File: src/rtl/preamble_sync_engine_pkg.sv
// preamble_sync_engine_pkg: shared FSM state encoding and bank-index width helper
// Contents:
//   state_t  - IDLE=0, FIND=1, DATA=2
//   bank_w() - bit width needed to index a given number of banks
package preamble_sync_engine_pkg;

    typedef enum logic [1:0] {
        IDLE = 2'd0,
        FIND = 2'd1,
        DATA = 2'd2
    } state_t;

    function automatic int bank_w(input int banks);
        return (banks > 1) ? $clog2(banks) : 1;
    endfunction

endpackage

File: src/rtl/preamble_sync_engine_fifo.sv
// preamble_sync_engine_fifo: sample buffer with read-pointer jump and clear
// Ports:
//   clk, rst    - clock, sync active-high reset
//   clear       - empty the buffer (read pointer catches up to write pointer)
//   push, din   - write a sample; ignored when full unless clear is also set
//   pop, dout   - advance read pointer; dout shows the head sample
//   jump        - load read pointer with jump_value (a write-pointer snapshot)
//   full, empty - occupancy flags
//   wr_ptr      - current write pointer, used by the caller for snapshots
module preamble_sync_engine_fifo #(
    parameter int DW = 1,
    parameter int AW = 10
) (
    input  logic          clk,
    input  logic          rst,
    input  logic          clear,
    input  logic          push,
    input  logic          pop,
    input  logic          jump,
    input  logic [AW:0]   jump_value,
    input  logic [DW-1:0] din,
    output logic [DW-1:0] dout,
    output logic          full,
    output logic          empty,
    output logic [AW:0]   wr_ptr
);

    logic [DW-1:0] mem [2**AW];
    logic [AW:0]   rd_ptr;
    logic          wr;

    // Pointers carry one extra bit so full and empty stay distinguishable across wraps
    assign full  = (wr_ptr - rd_ptr) == {1'b1, {AW{1'b0}}};
    assign empty = wr_ptr == rd_ptr;
    assign dout  = mem[rd_ptr[AW-1:0]];
    assign wr    = push && (clear || !full);

    always_ff @(posedge clk) begin
        if (wr) mem[wr_ptr[AW-1:0]] <= din;
    end

    always_ff @(posedge clk) begin
        if (rst) begin
            wr_ptr <= '0;
            rd_ptr <= '0;
        end else begin
            wr_ptr <= wr ? wr_ptr + 1'b1 : wr_ptr;
            rd_ptr <= clear ? wr_ptr : jump ? jump_value : (pop && !empty) ? rd_ptr + 1'b1 : rd_ptr;
        end
    end

endmodule

File: src/rtl/preamble_sync_engine.sv
// preamble_sync_engine: finds the peak-correlation bank/sample and streams the frame from that sample
// Ports:
//   clk, rst                          - clock, sync active-high reset
//   cfg_hi_thresh / cfg_lo_thresh     - FIND entry (>=) / exit (<=) thresholds, latched on entry
//   cfg_max_frame                     - output samples per frame, 0 = unlimited, latched on entry
//   in_dat, in_vld, corr_dat          - sample stream with aligned per-bank correlations
//   all_zeros                         - silent-input flag, ends a frame when valid
//   out_dat, out_vld, out_rdy         - frame output with ready/valid backpressure
//   frequency_bank                    - winning bank, held through DATA
//   preamble_detected, find_timeout,
//   frame_end, overflow               - single-cycle event pulses
module preamble_sync_engine
    import preamble_sync_engine_pkg::*;
#(
    parameter int BANKS      = 4,
    parameter int CORR_WIDTH = 4,
    parameter int DATA_WIDTH = 1,
    parameter int ADDR_WIDTH = 10,
    parameter int MAX_FIND   = 64,
    localparam int BW        = bank_w(BANKS),
    localparam int FW        = $clog2(MAX_FIND + 1)
) (
    input  logic                        clk,
    input  logic                        rst,
    input  logic [CORR_WIDTH-1:0]       cfg_hi_thresh,
    input  logic [CORR_WIDTH-1:0]       cfg_lo_thresh,
    input  logic [15:0]                 cfg_max_frame,
    input  logic [DATA_WIDTH-1:0]       in_dat,
    input  logic                        in_vld,
    input  logic [BANKS*CORR_WIDTH-1:0] corr_dat,
    input  logic                        all_zeros,
    output logic [DATA_WIDTH-1:0]       out_dat,
    output logic                        out_vld,
    input  logic                        out_rdy,
    output logic [BW-1:0]               frequency_bank,
    output logic                        preamble_detected,
    output logic                        find_timeout,
    output logic                        frame_end,
    output logic                        overflow
);

    state_t                state, state_nxt;
    logic [CORR_WIDTH-1:0] cur_corr, peak_corr, lo_thresh;
    logic [BW-1:0]         cur_bank, peak_bank;
    logic [ADDR_WIDTH:0]   peak_ptr, wr_ptr;
    logic [15:0]           max_frame, frame_cnt;
    logic [FW-1:0]         find_cnt;
    logic [DATA_WIDTH-1:0] fifo_dout;
    logic                  full, empty;
    logic                  enter, lock, timeout, accept, done;
    logic                  push, pop, clear, ovf;

    // Strict '>' keeps the lowest bank index on ties
    always_comb begin
        cur_corr = corr_dat[0 +: CORR_WIDTH];
        cur_bank = '0;
        for (int i = 1; i < BANKS; i++) begin
            if (corr_dat[i*CORR_WIDTH +: CORR_WIDTH] > cur_corr) begin
                cur_corr = corr_dat[i*CORR_WIDTH +: CORR_WIDTH];
                cur_bank = BW'(i);
            end
        end
    end

    assign accept  = out_vld && out_rdy;
    assign enter   = state == IDLE && in_vld && cur_corr >= cfg_hi_thresh;
    assign lock    = state == FIND && in_vld && cur_corr <= lo_thresh;
    assign timeout = state == FIND && in_vld && !lock && find_cnt == FW'(MAX_FIND - 1);
    assign done    = state == DATA && ((in_vld && all_zeros) ||
                     (max_frame != 16'd0 && accept && frame_cnt == max_frame - 16'd1));

    always_ff @(posedge clk) begin
        if (rst) state <= IDLE;
        else     state <= state_nxt;
    end

    always_comb begin
        state_nxt = enter ? FIND : lock ? DATA : (timeout || done) ? IDLE : state;
    end

    // IDLE keeps clearing the buffer, so the entry sample lands in an empty buffer
    always_comb begin
        clear = state == IDLE || timeout || done;
        push  = in_vld && !timeout && !done && (enter || state != IDLE);
        pop   = state == DATA && !done && !empty && (!out_vld || out_rdy);
        ovf   = push && full && state != IDLE;
    end

    preamble_sync_engine_fifo #(
        .DW (DATA_WIDTH),
        .AW (ADDR_WIDTH)
    ) u_fifo (
        .clk        (clk),
        .rst        (rst),
        .clear      (clear),
        .push       (push),
        .pop        (pop),
        .jump       (lock),
        .jump_value (peak_ptr),
        .din        (in_dat),
        .dout       (fifo_dout),
        .full       (full),
        .empty      (empty),
        .wr_ptr     (wr_ptr)
    );

    // Peak location is kept as the write pointer at the time the sample was pushed
    always_ff @(posedge clk) begin
        if (rst) begin
            peak_corr <= '0;
            peak_bank <= '0;
            peak_ptr  <= '0;
            lo_thresh <= '0;
            max_frame <= '0;
            find_cnt  <= '0;
            frame_cnt <= '0;
        end else if (enter) begin
            peak_corr <= cur_corr;
            peak_bank <= cur_bank;
            peak_ptr  <= wr_ptr;
            lo_thresh <= cfg_lo_thresh;
            max_frame <= cfg_max_frame;
            find_cnt  <= FW'(1);
            frame_cnt <= '0;
        end else begin
            if (state == FIND && in_vld) find_cnt <= find_cnt + 1'b1;
            if (state == FIND && in_vld && cur_corr > peak_corr) begin
                peak_corr <= cur_corr;
                peak_bank <= cur_bank;
                peak_ptr  <= wr_ptr;
            end
            if (state == DATA && accept) frame_cnt <= frame_cnt + 16'd1;
        end
    end

    always_ff @(posedge clk) begin
        if (rst) begin
            out_dat           <= '0;
            out_vld           <= 1'b0;
            frequency_bank    <= '0;
            preamble_detected <= 1'b0;
            find_timeout      <= 1'b0;
            frame_end         <= 1'b0;
            overflow          <= 1'b0;
        end else begin
            out_dat           <= pop ? fifo_dout : out_dat;
            out_vld           <= done ? 1'b0 : pop ? 1'b1 : accept ? 1'b0 : out_vld;
            frequency_bank    <= lock ? peak_bank : (timeout || done) ? '0 : frequency_bank;
            preamble_detected <= lock;
            find_timeout      <= timeout;
            frame_end         <= done;
            overflow          <= ovf;
        end
    end

endmodule

File: config.mk
export PLATFORM = ihp-sg13g2
export DESIGN_NAME = preamble_sync_engine
export DESIGN_NICKNAME = d
export VERILOG_FILES = /design/src/rtl/preamble_sync_engine_pkg.sv /design/src/rtl/preamble_sync_engine_fifo.sv /design/src/rtl/preamble_sync_engine.sv
export SDC_FILE = /design/constraint.sdc
export NUM_CORES = 2
export LEC_CHECK = 0
export BUFFER_PORTS_ARGS = -buffer_cell sg13g2_buf_2
export CAP_MARGIN = 15
export CORE_MARGIN = 20
export CORE_UTILIZATION = 30
export CTS_CLUSTER_DIAMETER = 200
export DETAILED_ROUTE_END_ITERATION = 6
export HOLD_SLACK_MARGIN = 0.03
export PLACE_DENSITY = 0.54
export SLEW_MARGIN = 20
export SYNTH_ARGS = -nofsm -noshare
export SYNTH_HDL_FRONTEND = slang
export SYNTH_HIERARCHICAL = 1
export SYNTH_SLANG_ARGS = --single-unit
File: constraint.sdc
create_clock -name clk -period 3.1 [get_ports clk]
set_input_delay 0.62 -clock clk [delete_from_list [all_inputs] [get_ports clk]]
set_output_delay 0.62 -clock clk [all_outputs]
set_load 0.05 [all_outputs]
# Yosys cells after proc, flatten, opt, wreduce, memory -nomap -nowiden
# Memories as Yosys holds them, arrays and structs flattened. A register that Yosys moved wholly into a read port is not among the register bits.
# Cells that the tools add are included.
# Widths: inputs -> output; s select.
[word_totals] ff_bits=91 latch_bits=0 ramBits=1024 rom_bits=0 in_bits=46 output_inout_bits=8 wordCells=109 memories=1
[op_classes] add_sub_neg=6 multipliers=0 n_div=0 n_lt_le_gt_ge=6 n_eq_ne=6 shifts=0 mux=25 n_bitwise=0 n_reduce_logical=47
[memory_table] name="u_fifo.mem" depth=1024 word_bits=1 read_ports=1 rd_ports_with_merged_regs=1 wr=1 line="preamble_sync_engine_fifo.sv:28" rtl="logic [DW-1:0] mem [2**AW];"
[ops] cell="$mux 11" n=5
[ops] cell="$logic_and 1x1->1" n=23
[ops] cell="$add 11x1->11 const B" n=2
[ops] cell="$mux 4" n=5
[ops] cell="$add 16x1->16 const B" n=1
[ops] cell="$eq 16x16->1" n=1
[ops] cell="$gt 4x4->1" n=4
[ops] cell="$reduce_bool 16->1" n=1
[ops] cell="$sub 16x1->16 const B" n=1
[ops] cell="$mux 2" n=7
[ops] cell="$eq 11x11->1" n=1
[ops] cell="$eq 11x11->1 const B" n=1
[ops] cell="$sub 11x11->11" n=1
[ops] cell="$reduce_bool 2->1" n=5
[ops] cell="$mux 1" n=8
[ops] cell="$add 7x1->7 const B" n=1
[ops] cell="$eq 7x6->1 const B" n=1
[ops] cell="$logic_or 1x1->1" n=7
[ops] cell="$logic_not 1->1" n=6
[ops] cell="$reduce_bool 3->1" n=2
[ops] cell="$ge 4x4->1" n=1
[ops] cell="$le 4x4->1" n=1
[ops] cell="$reduce_or 2->1" n=2
[ops] cell="$eq 2x1->1 const B" n=1
[ops] cell="other kinds (2)" n=2

# Longest topological paths before layout
[logic_depth] ltp_word=18 mapped_depth=25 depth_no_buf=19

# Modules after synthesis
# Netlist, hierarchy kept.
[by_module_without_submodules] mod="preamble_sync_engine_fifo" instances=1 cells_per_inst=5969 area_per_inst_um2=113690.5 seq_area_each_um2=51732.2
[by_module_without_submodules] mod="preamble_sync_engine" instances=1 cells_per_inst=537 area_per_inst_um2=8315.2 seq_area_each_um2=3429.2

# Worst setup path after synthesis
# OpenSTA, ideal clock, no wires.
[synth_path] path_kind="input-to-reg" from="in corr_dat[1]" to="mem u_fifo.mem[159]" setup_ns=0.122 t_arrival_ns=3.242 required_ns=2.978 slack_ns=-0.265 cell_stages=25 n_path_buf=6 path_cell_list="buf_8 > nor2b_2 > o21ai_1 > a221oi_1 > xnor2_1 > and4_1 > o21ai_1 > a21oi_2 > mux2_1 > nand4_1 > nand3_1 > buf_2 > o21ai_1 > a21oi_1 > buf_2 > inv_1 > nor2_1 > nand2b_1 > buf_1 > nor2_1 > buf_1 > buf_1 > nand2_1 > a21oi_1 > mux2_1"
[synth_via] elab_chain_len=18 elab_cells_between_ends=24 classes_between="order compare: 5; mux: 5; reduce/logical: 14"
[synth_rtl] element="from (decl)" line="preamble_sync_engine.sv:30" rtl="input logic [BANKS*CORR_WIDTH-1:0] corr_dat,"
[synth_rtl] element="$gt 4x4->1" line="preamble_sync_engine.sv:58" rtl="if (corr_dat[i*CORR_WIDTH +: CORR_WIDTH] > cur_corr) begin"
[synth_rtl] element="$mux 4 (*)" line="preamble_sync_engine.sv:58"
[synth_rtl] element="$gt 4x4->1" line="preamble_sync_engine.sv:58"
[synth_rtl] element="$mux 4 (*)" line="preamble_sync_engine.sv:58"
[synth_rtl] element="$gt 4x4->1" line="preamble_sync_engine.sv:58"
[synth_rtl] element="$mux 4 (*)" line="preamble_sync_engine.sv:58"
[synth_rtl] element="$le 4x4->1 (*)" line="preamble_sync_engine.sv:67" rtl="assign lock = state == FIND && in_vld && cur_corr <= lo_thresh;"
[synth_rtl] element="$logic_and 1x1->1 (*)" line="preamble_sync_engine.sv:67"
[synth_rtl] element="net lock" line="preamble_sync_engine.sv:50" rtl="logic enter, lock, timeout, accept, done;"
[synth_rtl] element="$logic_not 1->1 (*)" line="preamble_sync_engine.sv:68" rtl="assign timeout = state == FIND && in_vld && !lock && find_cnt == FW'(MAX_FIND - 1);"
[synth_rtl] element="$logic_and 1x1->1 (*) (2 in a row)" line="preamble_sync_engine.sv:68"
[synth_rtl] element="$logic_not 1->1 (*)" line="preamble_sync_engine.sv:84" rtl="push = in_vld && !timeout && !done && (enter || state != IDLE);"
[synth_rtl] element="$logic_and 1x1->1 (*) (3 in a row)" line="preamble_sync_engine.sv:84"
[synth_rtl] element="net push" line="preamble_sync_engine.sv:51" rtl="logic push, pop, clear, ovf;"
[synth_rtl] element="$logic_and 1x1->1 (*)" line="preamble_sync_engine_fifo.sv:36" rtl="assign wr = push && (clear || !full);"
[synth_rtl] element="$mux 1 (*)" line="preamble_sync_engine_fifo.sv:39" rtl="if (wr) mem[wr_ptr[AW-1:0]] <= din;"
[synth_rtl] element="$mux 1 (implied by the code) (*)" line="preamble_sync_engine_fifo.sv:39"
[synth_rtl] element="to (decl)" line="preamble_sync_engine_fifo.sv:28"
# The timed path passes the listed nets; every way through them passes the cells marked *.

# Worst setup path in the final report
[layout_path] from="in corr_dat[3]" to="mem u_fifo.mem[240]"
[layout_via] elab_chain_len=18 elab_cells_between_ends=24 classes_between="order compare: 5; mux: 5; reduce/logical: 14"
[layout_rtl] element="$gt 4x4->1" line="preamble_sync_engine.sv:58"
[layout_rtl] element="$mux 4 (*)" line="preamble_sync_engine.sv:58"
[layout_rtl] element="$gt 4x4->1" line="preamble_sync_engine.sv:58"
[layout_rtl] element="$mux 4 (*)" line="preamble_sync_engine.sv:58"
[layout_rtl] element="$gt 4x4->1" line="preamble_sync_engine.sv:58"
[layout_rtl] element="$mux 4 (*)" line="preamble_sync_engine.sv:58"
[layout_rtl] element="$le 4x4->1" line="preamble_sync_engine.sv:67"
[layout_rtl] element="$logic_and 1x1->1" line="preamble_sync_engine.sv:67"
[layout_rtl] element="$logic_not 1->1" line="preamble_sync_engine.sv:68"
[layout_rtl] element="$logic_and 1x1->1 (2 in a row)" line="preamble_sync_engine.sv:68"
[layout_rtl] element="$logic_not 1->1" line="preamble_sync_engine.sv:84"
[layout_rtl] element="$logic_and 1x1->1 (2 in a row)" line="preamble_sync_engine.sv:84"
[layout_rtl] element="$logic_and 1x1->1 (*)" line="preamble_sync_engine.sv:84"
[layout_rtl] element="net push" line="preamble_sync_engine.sv:51"
[layout_rtl] element="$logic_and 1x1->1 (*)" line="preamble_sync_engine_fifo.sv:36"
[layout_rtl] element="$mux 1 (*)" line="preamble_sync_engine_fifo.sv:39"
[layout_rtl] element="$mux 1 (implied by the code) (*)" line="preamble_sync_engine_fifo.sv:39"
# Marked as above.

==> results.py <==
metrics = {
    "yosys": {
        "synth_top_cells_by_area": "dfrbpq_1 (45%), mux2_1 (17%), a21oi_1 (7.7%)",
        "synth.top_cells.by_count": "mux2_1 (1143), nand2_1 (1130), dfrbpq_1 (1126), a21oi_1 (1039), buf_1 (458)",
        "synthXorXnorAreaFrac_pct": 0.571,
        "synth_area_per_cell_um2": 18.8,
        "synth_top_cell_by_area": "dfrbpq_1",
        "synthMuxAreaShare_pct": 24.0,
        "netlist.area_leader.share_pct": 45.2,
        "yosysMostFrequentCell": "mux2_1",
        "seq_area_frac_synth_pct": 45.2,
        "synth_simple_gate_area_share_pct": 11.5,
        "synth_cells": 6506,
        "synth_comb_area_leader": "multiplexers",
        "synth-seq-cells": 1126,
        "yosys_warnings": 4,
        "ys.flop_type": "dfrbpq_1",
        "synth_cell_type_count": 39,
        "synth-compound-area-share_pct": 10.5,
        "syn_area_um2": 122000,
    },
    "cts": {
        "cts_max_level": 5,
        "cts_tree": "done",
        "path_clk_slew_ns": 0.03,
        "insertion_delay_ns": 0.45,
        "cts_made_buffers": 190,
        "cts_sinks": 1126,
        "cts_buffer_depth": 4,
        "root_buffer": "buf_16",
    },
    "timing": {
        "drv_fanout": 1,
        "rsz0062_at_grt": "yes",
        "fin_skew_ns": 0.0197,
        "finalCritPeriodShare_pct": 102,
        "final_hold_viol_count": 0,
        "tightest_slew_ns": 0.929,
        "hold_slack_ns": 0.296,
        "fin_crit_ns": 3.17,
        "fin_ws_ns": -0.0687,
        "finalSetupViolCount": 413,
        "slew_headroom_pct": 62.9,
        "setup_tns_ns": -10.53,
        "drv_slew": 0,
        "fmax_ghz": 0.316,
    },
    "finish": {
        "multi_input_area_um2": 63900,
        "area_delta_synth_final_pct": 29.2,
        "drive_gt1_share_pct": 29.2,
        "design_area_um2": 158000,
        "diodes": 0,
        "final_cells": 8499,
        "postLayoutCoreUtil_pct": 38.9,
        "regArea_um2": 55200,
        "fill_cells": 24300,
        "nets": 8533,
    },
    "setup_path": {
        "cp_data_arrival_time_ns": 3.49,
        "critical_path.top_delay_family": "compound AO/OA/AOI/OAI gates",
        "critPathMaxStageDelay_ns": 0.26,
        "ff2ff_path_depth": 23,
        "end_kind": "register",
        "crit_cells": 23,
        "cpMostUsedCell": "buf_2",
        "crit_fanout": 5,
        "path_cells": "buf_2 -> nor2b_2 -> a21oi_1 -> a221oi_1 -> a21oi_1 -> or2_1 -> o21ai_1 -> a21oi_1 -> o21ai_1 -> nand4_1 -> nand3_1 -> o21ai_1 -> a21oi_2 -> buf_2 -> nand3_1 -> buf_2 -> nor2_2 -> buf_8 -> buf_16 -> buf_2 -> nand2_1 -> a21oi_2 -> mux2_1",
        "crit_slowest_cell": "a221oi_1",
        "worstSetupStartpointType": "input pin",
        "critical_path_class": "input pin to register",
        "cp_num_buf_inv": 6,
        "cp.required_ns": 3.42,
    },
    "hold_path": {
        "whs_path_depth": 2,
        "worstHoldPathType": "register to register",
    },
    "floorplanning": {
        "die_x_um": 678,
        "die-area_um2": 459000,
        "die_y_um": 678,
        "row_count": 168,
        "io_pins": 54,
        "core_area_um2": 405000,
        "n_tap_cell": 0,
        "start_util_pct": 30.1,
    },
    "pwr": {
        "p_per_area_nw_per_um2": 242,
        "peakVddDrop_v": 0.00910,
        "power_switching_uw": 7230,
        "p_leak_uw": 16.6,
        "switching_share_pct": 18.9,
        "internal-power_uw": 30900,
        "p_seq_share_pct": 51.9,
        "combPwrFrac_pct": 10.2,
        "clkPwrFrac_pct": 37.9,
    },
    "drt": {
        "vias_per_cell": 6.15,
        "metal4_length_mm": 8.86,
        "drcViolationCount": 0,
        "routedWlPerCell_um": 37.2,
        "drt_iter0_drc": 2705,
        "wl_metal3_mm": 145,
        "wl_mm": 316,
        "first_pass_iters": 5,
        "ant_nets": 0,
        "vias": 52300,
        "wl_metal2_mm": 161,
    },
    "grt": {
        "grt_pass1_vias": 53900,
        "grt_antenna_before_repair": 1,
        "grt_usage_pct": 8.52,
        "grt_max_degree": 17,
        "grt_pass1_wl_mm": 447,
        "overflow": 0,
    },
    "run_status": {
        "violations": "max-fanout violations, negative setup slack",
        "status": "finished with violations",
    },
    "placed_design": {
        "dp_cells": 8220,
        "dpl.hpwl_mm": 236,
        "post_dp_cell_area_um2": 140000,
        "routabilityCongestion": 0.476,
        "portBuffers": 53,
    },
    "job": {
        "maxCapViolCount": 0,
    },
}
==> registers in the layout, indices dropped and copies added (netlist names), 4 cells and up, named ones only <==
signal,count
find_cnt,7
max_frame,16
peak_ptr,11
frame_cnt,16
u_fifo/mem,1024
u_fifo/wr_ptr,11
peak_corr,4
u_fifo/rd_ptr,11
lo_thresh,4
==> metrics by stage <==
step	power, uW	setup slack, ns
after floorplan	22600	-0.122
after global placement	23400	-0.808
after detailed placement	23400	-0.894
after CTS	37800	0.0000404
after global routing	39100	-0.323
final	38200	-0.0687
==> power by group through the flow <==
stage / registers, uW / clock network (uW) / logic [uW]
6_report: 19800 / 14500 / 3890
5_1_grt: 19800 / 15100 / 4150
4_1_cts: 19800 / 14500 / 3440
3_5_place_dp: 20000 / 0 / 3420
3_3_place_gp: 20000 / 0 / 3390
2_1_floorplan: 20000 / 0 / 2630
==> kinds of logic after synthesis <==
family | after synthesis
other | 2
xor gates and xnor gates | 48
buffers and inverters | 867
AOI/OAI and AO/OA | 1328
DFF | 1126
and+or+nand+nor | 1767
muxes | 1368
==> area by class of cell <==
cell class	count	area share, %
tie	1126	5.18
clock buffer	203	5.84
timing repair buffer	1480	13.3
inverter	52	0.182
multi-input combinational	4511	40.5
clock inverter	1	0.00460
sequential	1126	35.0
==> tightest hold or removal path, cell delays in order (launching register included) <==
cell	delay [ns]
dfrbpq_1	0.17
nand2_1	0.04
a21oi_1	0.05
==> repair_timing <==
item | CTS | global route
pin swaps | 5 | 15
endpoints found under the setup margin | 1027 | 1042
gates resized for setup | 12 | 1056
setup buffers | 10 | 67
hold buffers | 0 | 0
cloned | 0 | 0
==> final timing paths <==
| check | startpoint | to | slack [ns] |
|---|---|---|---|
| max | corr_dat[3] | u_fifo/mem[240]$_DFFE_PP_ | -0.07 |
| min | find_cnt[6]$_SDFFE_PP0P_ | find_cnt[6]$_SDFFE_PP0P_ | 0.30 |
| max reg2reg | max_frame[3]$_SDFFE_PP0P_ | u_fifo/mem[240]$_DFFE_PP_ | 0.04 |
| min reg2reg | find_cnt[6]$_SDFFE_PP0P_ | find_cnt[6]$_SDFFE_PP0P_ | 0.30 |
==> per-layer routing <==
metal / vias to the layer above / part of all wire, % / GRT usage, %
Metal1: 26700 / - / -
Metal3: 1071 / 46 / 14.5
Metal4: 32 / 2.8 / 0.168
Metal2: 24500 / 51 / 19.8
Metal5: - / 0.14 / 0
==> cell usage in the layout (no fill, tap or decap), types with 34 or more instances in the layout <==
cell / count
nor3_1: 34
nand2b_1: 94
o21ai_1: 120
mux2_1: 1143
buf_8: 196
nor2b_1: 88
nand2_1: 540
dfrbpq_1: 1125
buf_2: 259
buf_16: 362
a21oi_2: 963
nand2_2: 590
tiehi: 1126
nor2_1: 154
mux4_1: 225
buf_1: 802
nand3_1: 65
inv_1: 50
a22oi_1: 48
buf_4: 64
a21oi_1: 148
No activity file was read; power rests on OpenSTA's default activity.
